<file path="src/rtl/mem_lsu_if.sv">
// Data-memory bus between the load/store unit (master) and the memory (slave).
// Request/grant handshake followed by a separate response/acknowledge strobe.
interface mem_lsu_if;
  logic        dmem_req;
  logic        dmem_we;
  logic [31:0] dmem_addr;
  logic [3:0]  dmem_wstrb;
  logic [31:0] dmem_wdata;
  logic        dmem_gnt;
  logic        dmem_rvalid;
  logic [31:0] dmem_rdata;

  modport master (
    output dmem_req, dmem_we, dmem_addr, dmem_wstrb, dmem_wdata,
    input  dmem_gnt, dmem_rvalid, dmem_rdata
  );

  modport slave (
    input  dmem_req, dmem_we, dmem_addr, dmem_wstrb, dmem_wdata,
    output dmem_gnt, dmem_rvalid, dmem_rdata
  );
endinterface

</file>
<file path="src/rtl/mem_lsu.sv">
// MEM-stage load/store unit: issues one bus transaction per load/store, stalls the
// pipeline until the response, aligns/extends load data, flags misalignment and timeouts.
module mem_lsu #(
  parameter int unsigned TIMEOUT = 255
) (
  input  logic        clk,
  input  logic        reset,
  input  logic        mem_valid,
  input  logic        mem_read,
  input  logic        mem_write,
  input  logic [2:0]  mem_funct3,
  input  logic [31:0] mem_addr,
  input  logic [31:0] mem_wdata,
  output logic        mem_stall,
  output logic [31:0] read_data,
  output logic        lsu_misaligned,
  output logic        lsu_bus_error,
  mem_lsu_if.master   dmem
);
  typedef enum logic [1:0] {IDLE, REQ, RESP, DONE} state_t;

  localparam logic [8:0] TIMEOUT_LIM = 9'(TIMEOUT);

  state_t      state_reg, state_next;
  logic [7:0]  cnt_reg, cnt_next;
  logic        err_reg, err_next;
  logic [31:0] read_data_reg, read_data_next;
  logic [31:0] addr_reg, wdata_reg;
  logic [3:0]  wstrb_reg;
  logic        we_reg;
  logic [2:0]  funct3_reg;
  logic [1:0]  off_reg;

  logic        start, fault, load_regs, timeout_hit;
  logic [3:0]  lane_wstrb;
  logic [31:0] lane_wdata, shifted, aligned;

  assign start = mem_valid & (mem_read | mem_write);

  // mem_read wins when both are set, so "store" means not a load
  assign fault = ((mem_funct3[1:0] == 2'b01) & mem_addr[0])
               | ((mem_funct3[1:0] == 2'b10) & (mem_addr[1:0] != 2'b00))
               | (mem_read & ((mem_funct3 == 3'b011) | (mem_funct3[2:1] == 2'b11)))
               | (~mem_read & (mem_funct3 > 3'b010));

  always_comb begin
    lane_wdata = mem_wdata;
    lane_wstrb = 4'b1111;
    case (mem_funct3[1:0])
      2'b00: begin
        lane_wdata = {4{mem_wdata[7:0]}};
        lane_wstrb = 4'b0001 << mem_addr[1:0];
      end
      2'b01: begin
        lane_wdata = {2{mem_wdata[15:0]}};
        lane_wstrb = 4'b0011 << mem_addr[1:0];
      end
      default: ;
    endcase
    if (mem_read) lane_wstrb = 4'b0000;
  end

  assign shifted = dmem.dmem_rdata >> {off_reg, 3'b000};

  always_comb begin
    case (funct3_reg)
      3'b000:  aligned = {{24{shifted[7]}}, shifted[7:0]};
      3'b001:  aligned = {{16{shifted[15]}}, shifted[15:0]};
      3'b100:  aligned = {24'd0, shifted[7:0]};
      3'b101:  aligned = {16'd0, shifted[15:0]};
      default: aligned = shifted;
    endcase
  end

  // The cycle being evaluated is the (cnt_reg+1)-th cycle spent in REQ+RESP
  assign timeout_hit = ({1'b0, cnt_reg} + 9'd1) >= TIMEOUT_LIM;

  always_comb begin
    state_next     = state_reg;
    cnt_next       = cnt_reg;
    err_next       = err_reg;
    read_data_next = read_data_reg;
    load_regs      = 1'b0;
    mem_stall      = 1'b0;
    lsu_misaligned = 1'b0;
    case (state_reg)
      IDLE: begin
        if (start) begin
          if (fault) begin
            lsu_misaligned = 1'b1;
            read_data_next = 32'd0;
          end else begin
            mem_stall  = 1'b1;
            load_regs  = 1'b1;
            cnt_next   = 8'd0;
            err_next   = 1'b0;
            state_next = REQ;
          end
        end
      end
      REQ: begin
        mem_stall = 1'b1;
        cnt_next  = cnt_reg + 8'd1;
        if (dmem.dmem_gnt) begin
          state_next = RESP;
        end else if (timeout_hit) begin
          state_next     = DONE;
          err_next       = 1'b1;
          read_data_next = 32'd0;
        end
      end
      RESP: begin
        mem_stall = 1'b1;
        cnt_next  = cnt_reg + 8'd1;
        if (dmem.dmem_rvalid) begin
          state_next     = DONE;
          read_data_next = we_reg ? 32'd0 : aligned;
        end else if (timeout_hit) begin
          state_next     = DONE;
          err_next       = 1'b1;
          read_data_next = 32'd0;
        end
      end
      DONE: state_next = IDLE;
      default: state_next = IDLE;
    endcase
  end

  always_ff @(posedge clk or negedge reset) begin
    if (!reset) begin
      state_reg     <= IDLE;
      cnt_reg       <= 8'd0;
      err_reg       <= 1'b0;
      read_data_reg <= 32'd0;
      addr_reg      <= 32'd0;
      wdata_reg     <= 32'd0;
      wstrb_reg     <= 4'd0;
      we_reg        <= 1'b0;
      funct3_reg    <= 3'd0;
      off_reg       <= 2'd0;
    end else begin
      state_reg     <= state_next;
      cnt_reg       <= cnt_next;
      err_reg       <= err_next;
      read_data_reg <= read_data_next;
      if (load_regs) begin
        addr_reg   <= {mem_addr[31:2], 2'b00};
        wdata_reg  <= lane_wdata;
        wstrb_reg  <= lane_wstrb;
        we_reg     <= ~mem_read;
        funct3_reg <= mem_funct3;
        off_reg    <= mem_addr[1:0];
      end
    end
  end

  assign read_data       = read_data_reg;
  assign lsu_bus_error   = (state_reg == DONE) & err_reg;
  assign dmem.dmem_req   = (state_reg == REQ);
  assign dmem.dmem_we    = we_reg;
  assign dmem.dmem_addr  = addr_reg;
  assign dmem.dmem_wstrb = wstrb_reg;
  assign dmem.dmem_wdata = wdata_reg;
endmodule

</file>
<file path="src/flat_wrapper.sv">
// flat-port wrapper written by rule: the top's interface ports become plain ports
module mem_lsu_flat 
#(
  parameter int unsigned TIMEOUT = 255
)
  (clk, reset, mem_valid, mem_read, mem_write, mem_funct3, mem_addr, mem_wdata, mem_stall, read_data, lsu_misaligned, lsu_bus_error, dmem_dmem_req, dmem_dmem_we, dmem_dmem_addr, dmem_dmem_wstrb, dmem_dmem_wdata, dmem_dmem_gnt, dmem_dmem_rvalid, dmem_dmem_rdata);
  mem_lsu_if dmem_i ();
  input  logic clk;
  input  logic reset;
  input  logic mem_valid;
  input  logic mem_read;
  input  logic mem_write;
  input  logic [2:0] mem_funct3;
  input  logic [31:0] mem_addr;
  input  logic [31:0] mem_wdata;
  output logic mem_stall;
  output logic [31:0] read_data;
  output logic lsu_misaligned;
  output logic lsu_bus_error;
  output wire logic [$bits(dmem_i.dmem_req)-1:0] dmem_dmem_req;
  output wire logic [$bits(dmem_i.dmem_we)-1:0] dmem_dmem_we;
  output wire logic [$bits(dmem_i.dmem_addr)-1:0] dmem_dmem_addr;
  output wire logic [$bits(dmem_i.dmem_wstrb)-1:0] dmem_dmem_wstrb;
  output wire logic [$bits(dmem_i.dmem_wdata)-1:0] dmem_dmem_wdata;
  input wire logic [$bits(dmem_i.dmem_gnt)-1:0] dmem_dmem_gnt;
  input wire logic [$bits(dmem_i.dmem_rvalid)-1:0] dmem_dmem_rvalid;
  input wire logic [$bits(dmem_i.dmem_rdata)-1:0] dmem_dmem_rdata;
  assign dmem_dmem_req = dmem_i.dmem_req;
  assign dmem_dmem_we = dmem_i.dmem_we;
  assign dmem_dmem_addr = dmem_i.dmem_addr;
  assign dmem_dmem_wstrb = dmem_i.dmem_wstrb;
  assign dmem_dmem_wdata = dmem_i.dmem_wdata;
  assign dmem_i.dmem_gnt = dmem_dmem_gnt;
  assign dmem_i.dmem_rvalid = dmem_dmem_rvalid;
  assign dmem_i.dmem_rdata = dmem_dmem_rdata;
  mem_lsu #(.TIMEOUT(TIMEOUT)) u_core (.clk(clk), .reset(reset), .mem_valid(mem_valid), .mem_read(mem_read), .mem_write(mem_write), .mem_funct3(mem_funct3), .mem_addr(mem_addr), .mem_wdata(mem_wdata), .mem_stall(mem_stall), .read_data(read_data), .lsu_misaligned(lsu_misaligned), .lsu_bus_error(lsu_bus_error), .dmem(dmem_i));
endmodule
</file>
<file path="config.mk">
export PLATFORM = asap7
export DESIGN_NAME = mem_lsu_flat
export DESIGN_NICKNAME = d
export VERILOG_FILES = /design/src/rtl/mem_lsu_if.sv /design/src/rtl/mem_lsu.sv /design/src/flat_wrapper.sv
export SDC_FILE = /design/constraint.sdc
export NUM_CORES = 1
export LEC_CHECK = 0
export BUFFER_PORTS_ARGS = -buffer_cell BUFx4_ASAP7_75t_R
export CAP_MARGIN = 40
export CORE_MARGIN = 1.2
export CORE_UTILIZATION = 55
export CORNER = BC
export CTS_BUF_LIST = BUFx2_ASAP7_75t_R BUFx4_ASAP7_75t_R BUFx8_ASAP7_75t_R
export CTS_CLUSTER_DIAMETER = 15
export DETAILED_ROUTE_END_ITERATION = 8
export GPL_ROUTABILITY_DRIVEN = 0
export MAX_ROUTING_LAYER = M5
export PLACE_DENSITY_LB_ADDON = 0.05
export SYNTH_ARGS = -nofsm -noshare
export SYNTH_HDL_FRONTEND = slang
export SYNTH_SLANG_ARGS = --single-unit
export TNS_END_PERCENT = 50
</file>
<file path="constraint.sdc">
# times in ps, capacitances in fF
create_clock -name clk -period 230 [get_ports clk]
set_clock_uncertainty 20 [all_clocks]
set_input_delay 23 -clock clk [delete_from_list [all_inputs] [get_ports clk]]
set_output_delay 23 -clock clk [all_outputs]
set_load 1 [all_outputs]
</file>
### Word-level counts from Yosys, hierarchy flattened

Cells that the tools add are included.

* flip-flop bits (word level): 115
* bits in latches: 0
* memory bits (writable): 0
* bits in read-only memories: 0
* input bits: 106
* output and inout port bits: 105
* memories kept: 0

* $add $sub $neg: 2
* $mul: 0
* divide/modulo/power cells: 0
* $lt $le $gt $ge: 2
* eq/ne operators: 15
* shifts and indexed selects: 3
* multiplexer cells: 33
* bitwise operators: 12
* reductions and logical operators: 11

Operator list (number)
* 32-bit 2-to-1 mux: 6
* 32-bit one-hot mux with 4 select lines: 1
* 32-bit one-hot mux with 3 select lines: 1
* 32-bit one-hot mux with 2 select lines: 1
* 32-bit by 5-bit right shift with 32-bit output: 1
* 8-bit 2-to-1 mux: 2
* 8-bit one-hot mux with 2 select lines: 1
* 1-bit 2-to-1 mux: 11
* 2-bit 2-to-1 mux: 5
* 8-bit by 1-bit adder with 9-bit output (second input constant): 1
* 9-bit by 8-bit greater-or-equal comparator with 1-bit output (second input constant): 1
* 8-bit by 1-bit adder with 8-bit output (second input constant): 1
* 2-bit == test (second input constant): 4
* 2-bit one-hot mux with 4 select lines: 1
* 4-bit one-hot mux with 2 select lines: 1
* 1-bit AND: 6
* 3-bit == test (second input constant): 2
* 2-bit inequality test (second input constant): 3
* 1-bit bitwise OR: 5
* 5-bit AND reduction: 1
* 2-bit by 1-bit == test with 1-bit output (second input constant): 2
* 2-bit zero test: 2
* 4-bit 2-to-1 mux: 1
* 2-bit by 1-bit inequality test with 1-bit output (second input constant): 2
* other kinds (15): 16

### Depth between registers and ports, before layout

Gate-level depths: netlist (run 1).

* depth after elaboration: 8
* depth in mapped cells: 8
* mapped depth without buffers: 6

### Worst setup path after synthesis (run 1)

Ideal clock, no wire load.

* kind: reg-to-reg
* start: register u_core.off_reg[1]
* end: register u_core.read_data_reg[29] (netlist: u_core.read_data[29])
* data arrival time: 191.8 ps
* required time: 204.7 ps
* setup slack: 12.9 ps
* cell stages (with the launch flop): 7
* buffers on the path: 1
* period minus slack after synthesis: 217.1 ps
* cells stage by stage: DFFASRHQNx1 AND2x2 AOI21x1 AOI211x1 BUFx6f OR3x1 AO22x2

* cells in the longest elaborated chain, start to end: 5

RTL lines
* from (decl): line mem_lsu.sv:32 `logic [1:0] off_reg;`
* from (signal assigned): line mem_lsu.sv:152 `off_reg <= mem_addr[1:0];`
* 32-bit by 5-bit right shift with 32-bit output: line mem_lsu.sv:63 `assign shifted = dmem.dmem_rdata >> {off_reg, 3'b000};`
* 32-bit one-hot mux with 4 select lines: line mem_lsu.sv:66 `case (funct3_reg)`
* 32-bit 2-to-1 mux: line mem_lsu.sv:117 `read_data_next = we_reg ? 32'd0 : aligned;`
* 32-bit 2-to-1 mux: line mem_lsu.sv:115 `if (dmem.dmem_rvalid) begin`
* 32-bit one-hot mux with 3 select lines: line mem_lsu.sv:86 `case (state_reg)`
* to (signal assigned): line mem_lsu.sv:145 `read_data_reg <= read_data_next;`
* to (decl): line mem_lsu.sv:27 `logic [31:0] read_data_reg, read_data_next;`

Every way passes these cells.
A chain may end at the register's enable or synchronous reset.

### Worst setup path after layout (run 1)

* start: register u_core.state_reg[0]
* end: output port mem_stall

* cells in the longest elaborated chain, start to end: 3

RTL lines
* from (decl): line mem_lsu.sv:24 `state_t state_reg, state_next;`
* from (signal assigned): line mem_lsu.sv:142 `state_reg <= state_next;`
* 2-bit by 1-bit == test with 1-bit output or 2-bit == test (tied branches): line mem_lsu.sv:86
* 2-bit OR reduction (no line)
* 1-bit one-hot mux with 2 select lines *: line mem_lsu.sv:86
* to (decl): line flat_wrapper.sv:16 `output logic mem_stall;`

Every way passes the cells marked *; elsewhere a longest branch is shown, timed or not.

==> results of run 1 <==
==> cell families (layout without fill, tap and decap cells) <==
family / after synthesis / count (layout) / share of synthesized area [%]
flip-flops: 115 / 115 / 46.3
other: 2 / 117 / 0.0929
AND/OR/NAND/NOR: 189 / 189 / 17.8
AO/OA/AOI/OAI: 221 / 221 / 25.0
XOR/XNOR: 1 / 1 / 0.170
buffers and inverters: 183 / 619 / 10.6
==> how the worst min path moves through the flow <==
stage / from / to / slack, ps / depth (start not counted)
floorplan: reset / u_core.cnt_reg[0] / -14 / 0
global placement: reset / u_core.read_data[21] / 19 / 1
detailed placement: reset / u_core.read_data[22] / 19 / 1
CTS: mem_addr[9] / u_core.dmem.dmem_addr[9] / 0.04 / 5
global route: mem_wdata[23] / u_core.dmem.dmem_wdata[23] / 0.04 / 6
finish: dmem_dmem_rdata[22] / u_core.read_data[14] / 2 / 5
==> power breakdown <==
part / internal, mW / total (mW) / leakage (nW) / switching, mW
logic: 1.33 / 2.35 / 65.0 / 1.02
registers: 1.17 / 1.34 / 12.9 / 0.169
clock network: 0.373 / 0.702 / 3.38 / 0.329
total: 2.88 / 4.40 / 81.2 / 1.52
==> timing repair <==
action,4_1_cts,5_1_grt
hold endpoints to repair,137,3
pin swaps,1,1
setup buffers,5,0
hold buffers,203,3
setup endpoints to repair,1,1
gates resized for setup,1,1
==> cells in the mapped netlist, drive strengths merged <==
cell / n
OR4: 2
INV: 135
TIEHI: 1
AO221: 1
NOR2: 8
NAND3: 1
DFFASRHQN: 115
OA21: 24
AOI21: 20
BUF: 48
AND3: 21
XNOR2: 1
OR3: 31
AOI211: 2
OA211: 36
AND2: 72
AO32: 1
NAND2: 40
AO22: 26
OR2: 14
OAI22: 1
TIELO: 1
OAI21: 8
AOI22: 1
AO21: 101
==> layout make-up <==
cell class | instances | area [sq um] | area share, %
clock inverters | 14 | 1.05 | 0.738
flip-flops and latches | 115 | 43.6 | 30.6
well taps | 94 | 2.74 | 1.93
tie cells | 117 | 5.12 | 3.60
clock buffers | 18 | 3.08 | 2.16
repair buffers | 452 | 40.3 | 28.3
inverters | 135 | 5.93 | 4.17
multi-input cells | 411 | 40.5 | 28.5
==> per-layer routing <==
layer / wire [um] / share of wire, % / GRT usage (%)
M6: 0 / 0 / -
M3: 1360 / 51 / 28.2
M7: 0 / 0 / -
M4: 324 / 12 / 3.73
M5: 139 / 5.2 / 5.08
M2: 861 / 32 / 29.6
==> layout by cell type (no fill, tap or decap), types with 3 or more instances in the layout <==
cell type and count:
BUFx2 206, OA21x2 24, BUFx6f 13, OAI21x1 8, NAND2x1 40, DFFASRHQNx1 115, BUFx4 208, AO21x2 10
OA211x2 36, INVx1 133, OR2x2 14, INVx2 8, AND2x2 72, TIEHIx1 115, AO22x2 23, AND3x1 21
AO22x1 3, BUFx8 17, OR3x1 31, AOI21x1 20, BUFx3 26, AO21x1 91, NOR2x1 8, INVx4 4
==> worst reg2reg max path, stage by stage, from the launching register on <==
cell         delay, ps
DFFASRHQNx1         43
AND2x2              22
NAND2x1             13
AOI21x1             13
BUFx6f              22
OA211x2             36
BUFx2               15
AOI21x1              8
BUFx2               14
==> impl_metrics.csv, run 1 <==
group,metric,value,unit
run_status,status,"complete, no violations",
floorplan,core,165,sq um
sta,setup_viol,0,
critical_path,r2r-end,"u_core.dmem.dmem_wdata[22]",
critical_path,crit_family,"flip-flops",
final_layout,synthToLayoutAreaGrowth,51.1,%
floorplan,die-area,240,sq um
critical_path,worstSetupStartpoint,"u_core.state_reg[0]",
sta,max_slew_margin,55.5,%
routing,drt-total-wl,2.69,mm
final_layout,fin_cells,1356,
routing,drt-initial-drc-count,312,
placed_design,hpwl,1.70,mm
grt,grt_pass1_vias,8315,
power_and_ir_drop,finalPower,4.40,mW
routing,post_drt_via_cell_ratio,6.53,
grt,grt_pass1_wl,4.23,mm
logic_synthesis,ys_top_cells_by_area,"DFFASRHQNx1 (46%), AO21x1 (8.5%), AND2x2 (6.7%)",
sta,timing.fmax,4360,MHz
placed_design,placed_cells,1113,
final_layout,final_cell_area,142,sq um
power_and_ir_drop,leakage,81.2,nW
critical_path,critPathBufInv,3,
logic_synthesis,synth_top_area_share,46.3,%
run,max_cap_violations,0,
critical_path,path_max_fanout,4,
clock_tree,htree_num_levels,4,
routing,dr.pass1.iters,4,
final_layout,fillers,630,
final_layout,utilization,86.2,%
sta,tightest_slew,142,ps
power_and_ir_drop,power.density,30900,nW/um^2
logic_synthesis,yosysUniqueCellTypes,31,
routing,via_count,8855,
critical_path,criticalPathCategory,"flip-flop to primary output",
grt,grt_usage,17.7,%
routing,final_antenna_net_count,0,
logic_synthesis,syn_area_per_cell,0.132,sq um
clock_tree,cts_tree,"built",
critical_path,end_kind,"primary output",
logic_synthesis,synthesis.area,94.2,sq um
placed_design,io_buffers,208,
routing,drc,0,
sta,rsz0062_at_grt,"true",
sta,slew_viol_final,0,
critical_path,cp.required,187,ps
power_and_ir_drop,peakVddDrop,9.18,mV
final_layout,fin_nets,1355,
sta,hold_viol,0,
placed_design,dpl_cell_area,123,sq um
critical_path,r2r_start,"u_core.state_reg[0]",
critical_path,cp_cell_sequence,"BUFx3 -> OR2x2 -> OAI21x1 -> AO21x2 -> INVx2 -> BUFx6f",
sta,hold_ws,2.33,ps
final_layout,antenna_cells,0,
logic_synthesis,syn_inst,711,
sta,timing.final.crit_period,229,ps
critical_path,cp_num_cells,6,
critical_path,cp.arrival,186,ps
floorplan,io_pins,211,
final_layout,drive_gt1_share,52.9,%
floorplan,die_height,15.5,um
critical_path,endpoint,"mem_stall",
logic_synthesis,yosys.area.top_type,"DFFASRHQNx1",
sta,period_share,99.6,%
critical_path,cp-start-kind,"flip-flop",
placed_design,pre_cts_slack,15.2,ps
routing,wl_per_cell,1.98,um
sta,setup_ws,0.845,ps
clock_tree,clk_path_buf_depth,2,
clock_tree,clock_sinks,115,
clock_tree,numCtsBuffers,17,
critical_path,reg2reg_depth,8,
critical_path,r2r_slack,8,ps
clock_tree,path_clk_slew,13,ps
floorplan,rows,47,
floorplan,die_x,15.5,um
sta,setup-tns-final,0,ps
logic_synthesis,ys_ff_latch,115,
logic_synthesis,yosysWarnings,1,
floorplan,start_util,57.0,%
grt,grt_overflow,0,
critical_path,cpMaxStageDelayCell,"DFFASRHQNx1",
worst_hold_path,hp-class,"primary input to flip-flop",
grt,grt_start_max_net_pins,42,
logic_synthesis,ys_seq_area_share,46.3,%
clock_tree,cts_root_buf,"BUFx4",
critical_path,cpPeakStageDelay,43,ps
clock_tree,clock_latency,58,ps
Power figures use the tool's default switching activity.
==> run 2, diff against run 1 <==
- CTS_BUF_LIST: BUFx2_ASAP7_75t_R BUFx4_ASAP7_75t_R BUFx8_ASAP7_75t_R -> BUFx8_ASAP7_75t_R
==> run 2 against run 1 <==
Compared with the run above: global-route usage down 1.3 points; routed wire length decreased by 7.1%; cell area decreased by 3.4%; core utilization decreased by 3.0 points; sequential share of layout area up 1.1 points; critical path type unchanged; largest cell class unchanged; largest power group unchanged; highest routed layer unchanged.
==> impl_metrics.csv, run 2 (synthesis gave the netlist of run 1 again) <==
group,metric,value,unit
run_status,status,"complete, no violations",
power_and_ir_drop,switchingPower,1.48,mW
grt,m3_usage,25.4,%
sta,hold_viol,0,
clock_tree,clock_sinks,115,
final_layout,drive_gt1_share,50.3,%
grt,grtUsagem2,27.7,%
critical_path,worstSetupStartpoint,"u_core.state_reg[1]",
final_layout,synthToLayoutAreaGrowth,45.9,%
grt,grt_pass1_vias,7810,
clock_tree,cts_root_buf,"BUFx8",
clock_tree,numCtsBuffers,17,
critical_path,end_kind,"primary output",
sta,period_share,96.5,%
critical_path,cp-start-kind,"flip-flop",
routing,drc,0,
critical_path,r2r_slack,12,ps
critical_path,cp.arrival,179,ps
sta,setup_viol,0,
critical_path,reg2reg_depth,7,
power_and_ir_drop,leakage,77.4,nW
run,max_cap_violations,0,
power_and_ir_drop,combPwrFrac,52.8,%
power_and_ir_drop,internal_power,2.85,mW
critical_path,r2r_start,"u_core.off_reg[1]",
worst_hold_path,holdPathEnd,"u_core.state_reg[1]",
power_and_ir_drop,seq_power_share,30.9,%
sta,timing.final.crit_period,222,ps
clock_tree,path_clk_slew,13,ps
grt,grt_pass1_wl,3.94,mm
floorplan,io_pins,211,
worst_hold_path,worstHoldPathCells,4,
routing,drt-total-wl,2.49,mm
power_and_ir_drop,clockPowerShare,16.3,%
final_layout,fin_nets,1287,
routing,via_count,8394,
power_and_ir_drop,peakVddDrop,9.10,mV
critical_path,cp.required,187,ps
clock_tree,htree_num_levels,4,
critical_path,criticalPathCategory,"flip-flop to primary output",
floorplan,rows,47,
final_layout,layout_common_cells,"BUFx4 (207), BUFx2 (137), INVx1 (133)",
final_layout,final_common_cell,"BUFx4",
worst_hold_path,min_from,"dmem_dmem_gnt",
routing,post_drt_via_cell_ratio,6.52,
grt,grtUsagem4,3.78,%
sta,timing.fmax,4510,MHz
grt,grt_start_max_net_pins,42,
placed_design,hpwl,1.70,mm
grt,busiest_layer,"M2",
grt,grt_overflow,0,
sta,slew_viol_final,0,
critical_path,r2r-end,"u_core.read_data[22]",
final_layout,final_cell_area,137,sq um
routing,wl_per_cell,1.94,um
power_and_ir_drop,power.density,31500,nW/um^2
clock_tree,clock_latency,48,ps
critical_path,path_max_fanout,6,
sta,tightest_slew,139,ps
floorplan,start_util,57.0,%
routing,final_antenna_net_count,0,
worst_hold_path,hp-class,"primary input to flip-flop",
floorplan,die-area,240,sq um
power_and_ir_drop,netSwitchingFraction,34.2,%
grt,grt_usage,16.5,%
routing,drt-initial-drc-count,267,
clock_tree,clk_path_buf_depth,2,
placed_design,io_buffers,208,
sta,setup-tns-final,0,ps
floorplan,die_x,15.5,um
sta,max_slew_margin,56.4,%
clock_tree,cts_tree,"built",
floorplan,die_height,15.5,um
placed_design,dpl_cell_area,123,sq um
final_layout,antenna_cells,0,
routing,dr.pass1.iters,4,
floorplan,core,165,sq um
sta,rsz0062_at_grt,"false",
run 2: cell types whose count changed in the layout (fill, tap and decap cells not counted), sizes merged:
cell / change
BUF: -68
run 2: power groups by stage:
stage | clock (mW) | combinational [mW] | sequential [mW]
5_1_grt | 0.737 | 2.39 | 1.36
6_report | 0.707 | 2.29 | 1.34
3_3_place_gp | 0 | 2.17 | 1.35
3_5_place_dp | 0 | 2.18 | 1.35
4_1_cts | 0.708 | 2.25 | 1.34
2_1_floorplan | 0 | 1.42 | 1.35
run 2: layout make-up:
cell class              count  area, sq um
clock buffers              18         3.15
multi-input cells         411         40.5
repair buffers            384         35.3
inverters                 135         5.93
fillers                   726         27.7
tie cells                 117         5.12
flip-flops and latches    115         43.6
clock inverters            14         1.05
well taps                  94         2.74
run 2: worst max path at each step:
stage / to / slack, ps / depth (start not counted)
5_1_grt: mem_stall / 3 / 6
4_1_cts: mem_stall / 0.6 / 6
3_3_place_gp: u_core.read_data[26] / 17 / 7
3_5_place_dp: u_core.read_data[22] / 15 / 7
2_1_floorplan: u_core.read_data[29] / 13 / 6
6_report: mem_stall / 8 / 6
run 2: repair_timing:
item | 4_1_cts | 5_1_grt
gates resized for setup | 0 | 1
pin swaps | 0 | 1
hold endpoints to repair | 115 | 1
hold buffers | 136 | 1
endpoints found under the setup margin | 1 | 1
setup buffers | 1 | 5
run 2: metal layers:
metal,vias to the layer above,wire (um),share of wire [%]
M1,3129,-,-
M2,4478,836,34
M3,649,1230,49
M4,138,282,11
M5,0,142,5.7
M6,0,0,0
M7,-,0,0
run 2: worst max-delay path, cell delays in order, from the launching register on:
cell and delay, ps:
DFFASRHQNx1 42, BUFx3 18, OR2x2 18, OAI21x1 8, AO21x2 21, INVx2 9
BUFx4f 13
run 2: metrics by stage:
step | power (mW) | utilization [%] | std cells | setup slack [ps] | hold WS (ps)
6_report | 4.33 | 83.2 | 1288 | 8.04 | 1.90
5_1_grt | 4.48 | 83.2 | 1288 | 2.53 | 0.817
4_1_cts | 4.29 | 82.9 | 1282 | 0.572 | 0.459
3_5_place_dp | 3.53 | 74.3 | 1113 | 15.2 | 19.0
3_3_place_gp | 3.52 | 74.3 | 1113 | 17.3 | 19.0
2_1_floorplan | 2.77 | - | 826 | 12.9 | -13.9
==> run 3, diff against run 2 <==
- ABC_AREA: not set -> 1
==> run 3 against run 2 <==
Compared with the run above: worst setup slack got worse by 5.3 ps; die area increased by 2.2%; critical path depth increased by 3; fmax decreased by 2.3%; cell count increased by 7.3%; largest cell class unchanged; largest power group unchanged.
==> impl_metrics.csv, run 3 <==
group,metric,value,unit
run_status,status,"complete, no violations",
final_layout,layout_common_cells,"BUFx4 (208), BUFx2 (181), INVx1 (132)",
critical_path,cp.required,241,ps
logic_synthesis,synth_adder_area_share,0,%
clock_tree,clock_sinks,115,
sta,slew_viol_final,0,
sta,rsz0062_at_grt,"true",
logic_synthesis,async_flop_share,100,%
floorplan,die_height,15.7,um
placed_design,pre_cts_slack,7.28,ps
placed_design,io_buffers,208,
logic_synthesis,synth_comb_area_leader,"compound AO/OA/AOI/OAI gates",
final_layout,final_common_cell,"BUFx4",
floorplan,io_pins,211,
power_and_ir_drop,leakage,75.6,nW
sta,hold_viol,0,
clock_tree,cts_tree,"built",
logic_synthesis,syn_area_per_cell,0.131,sq um
clock_tree,htree_num_levels,4,
worst_hold_path,worstHoldPathCells,4,
clock_tree,cts_root_buf,"BUFx8",
worst_hold_path,holdPathEnd,"u_core.dmem.dmem_wdata[26]",
logic_synthesis,yosysMostFrequentCell,"INVx1",
grt,grt_pass1_vias,8318,
clock_tree,numCtsBuffers,17,
critical_path,cp-start-kind,"flip-flop",
routing,final_antenna_net_count,0,
final_layout,fin_nets,1381,
sta,timing.final.crit_period,227,ps
logic_synthesis,synthTopCellsByCount,"INVx1 (134), NOR2x1 (118), DFFASRHQNx1 (115)",
sta,timing.fmax,4400,MHz
critical_path,path_max_fanout,10,
grt,grt_start_max_net_pins,52,
floorplan,rows,48,
logic_synthesis,synthSimpleGateAreaFrac,18.0,%
grt,grt_overflow,0,
routing,drc,0,
logic_synthesis,synth_xor_area_share,0.498,%
routing,post_drt_via_cell_ratio,6.25,
logic_synthesis,synth_top_area_share,45.1,%
logic_synthesis,synthesis.area,96.6,sq um
grt,grt_pass1_wl,4.09,mm
critical_path,r2r_slack,3,ps
floorplan,start_util,56.6,%
floorplan,core,171,sq um
logic_synthesis,ys_top_cells_by_area,"DFFASRHQNx1 (45%), NOR2x1 (11%), AO21x1 (10%)",
run,max_cap_violations,0,
power_and_ir_drop,peakVddDrop,9.42,mV
logic_synthesis,yosysWarnings,1,
sta,period_share,98.8,%
floorplan,die_x,15.7,um
worst_hold_path,min_from,"mem_wdata[10]",
logic_synthesis,syn_inst,735,
clock_tree,clock_latency,47,ps
final_layout,drive_gt1_share,42.5,%
logic_synthesis,synth_compound_area_share,26.4,%
placed_design,hpwl,1.72,mm
worst_hold_path,hp-class,"primary input to flip-flop",
floorplan,die-area,245,sq um
critical_path,cp.arrival,239,ps
placed_design,dpl_cell_area,126,sq um
critical_path,reg2reg_depth,9,
final_layout,utilization,85.2,%
sta,hold_ws,1.17,ps
clock_tree,path_clk_slew,13,ps
critical_path,r2r-end,"u_core.read_data[26]",
final_layout,fin_cells,1382,
logic_synthesis,ys_seq_area_share,45.1,%
final_layout,fillers,729,
critical_path,r2r_start,"u_core.cnt_reg[1]",
routing,drt-initial-drc-count,174,
placed_design,placed_cells,1156,
logic_synthesis,yosysUniqueCellTypes,26,
sta,tightest_slew,211,ps
sta,max_slew_margin,34.2,%
grt,grt_usage,16.9,%
sta,setup_viol,0,
routing,dr.pass1.iters,6,
routing,wl_per_cell,1.91,um
logic_synthesis,ys.flop_type,"DFFASRHQNx1",
final_layout,final_cell_area,145,sq um
logic_synthesis,yosys.area.top_type,"DFFASRHQNx1",
critical_path,criticalPathCategory,"flip-flop to flip-flop",
power_and_ir_drop,power.density,33100,nW/um^2
logic_synthesis,ys_ff_latch,115,
sta,setup_ws,2.78,ps
critical_path,end_kind,"flip-flop",
final_layout,antenna_cells,0,
final_layout,synthToLayoutAreaGrowth,50.6,%
clock_tree,clk_path_buf_depth,2,
routing,via_count,8640,
routing,drt-total-wl,2.65,mm
[run 3: cell types whose count changed after synthesis, sizes merged, moves of 13 or more]
cell   before  now
OA211      36    0
OAI21       8   81
OR2        14    1
AO22       26    1
NOR2        8  119
OR3        31    0
AND2       72   25
[run 3: final cells by class]
cell class / instances / area, sq um / share of cell area (%)
inverter: 136 / 6.07 / 4.17
tap: 96 / 2.80 / 1.92
timing repair buffer: 444 / 39.9 / 27.4
multi-input combinational: 444 / 43.5 / 29.9
sequential: 115 / 43.6 / 30.0
clock buffer: 22 / 3.85 / 2.65
tie: 117 / 5.12 / 3.52
clock inverter: 8 / 0.627 / 0.431
[run 3: critical path, cell delays in order (launching register included)]
cell and delay [ps]:
DFFASRHQNx1 44, NOR2x1 18, NAND2x1 17, NOR2x1 16, NOR2x1 14, INVx1 11
NAND2x1 12, AOI21x1 18, BUFx10 25, OAI21x1 11
[run 3: power breakdown]
group	internal (mW)	leakage, nW	total [mW]	switching (mW)
Clock	0.446	3.79	0.758	0.312
Sequential	1.16	12.7	1.44	0.289
Combinational	1.43	59.1	2.61	1.19
Total	3.03	75.6	4.81	1.79
[run 3: through the flow]
step | power (mW) | setup TNS, ps
after floorplan | 2.96 | 0
after global placement | 3.76 | 0
after detailed placement | 3.78 | 0
after CTS | 4.74 | 0
after global routing | 4.97 | -99.9
final | 4.81 | 0
[run 3: cell families after synthesis]
kind of cell              count (synthesis)
AOI/OAI and AO/OA                       248
and+or+nand+nor                         192
buffers and inverters                   175
DFF                                     115
xor gates and xnor gates                  3
other                                     2
[run 3: worst max path at each step]
stage	from	end	slack, ps	cells after the start
5_1_grt	u_core.cnt_reg[1]	u_core.read_data[24]	-5	9
4_1_cts	u_core.cnt_reg[3]	u_core.read_data[16]	1	8
3_3_place_gp	mem_addr[0]	u_core.off_reg[0]	9	8
6_report	u_core.cnt_reg[1]	u_core.read_data[26]	3	9
2_1_floorplan	u_core.cnt_reg[1]	u_core.read_data[10]	3	9
3_5_place_dp	u_core.cnt_reg[3]	u_core.read_data[19]	7	8
[run 3: what timing repair did]
item,CTS,global route
hold buffers,179,2
cloned,0,2
setup endpoints to repair,1,52
hold endpoints to repair,145,2
resized for setup,3,3
pin swaps,2,5
setup buffers,5,8
[run 3: routing by layer]
metal / part of all wire (%) / wire (um) / track usage, %
M2: 32 / 835 / 26.5
M3: 52 / 1370 / 27.6
M4: 11 / 298 / 4.46
M5: 5.5 / 145 / 4.64
M6: 0 / 0 / -
M7: 0 / 0 / -
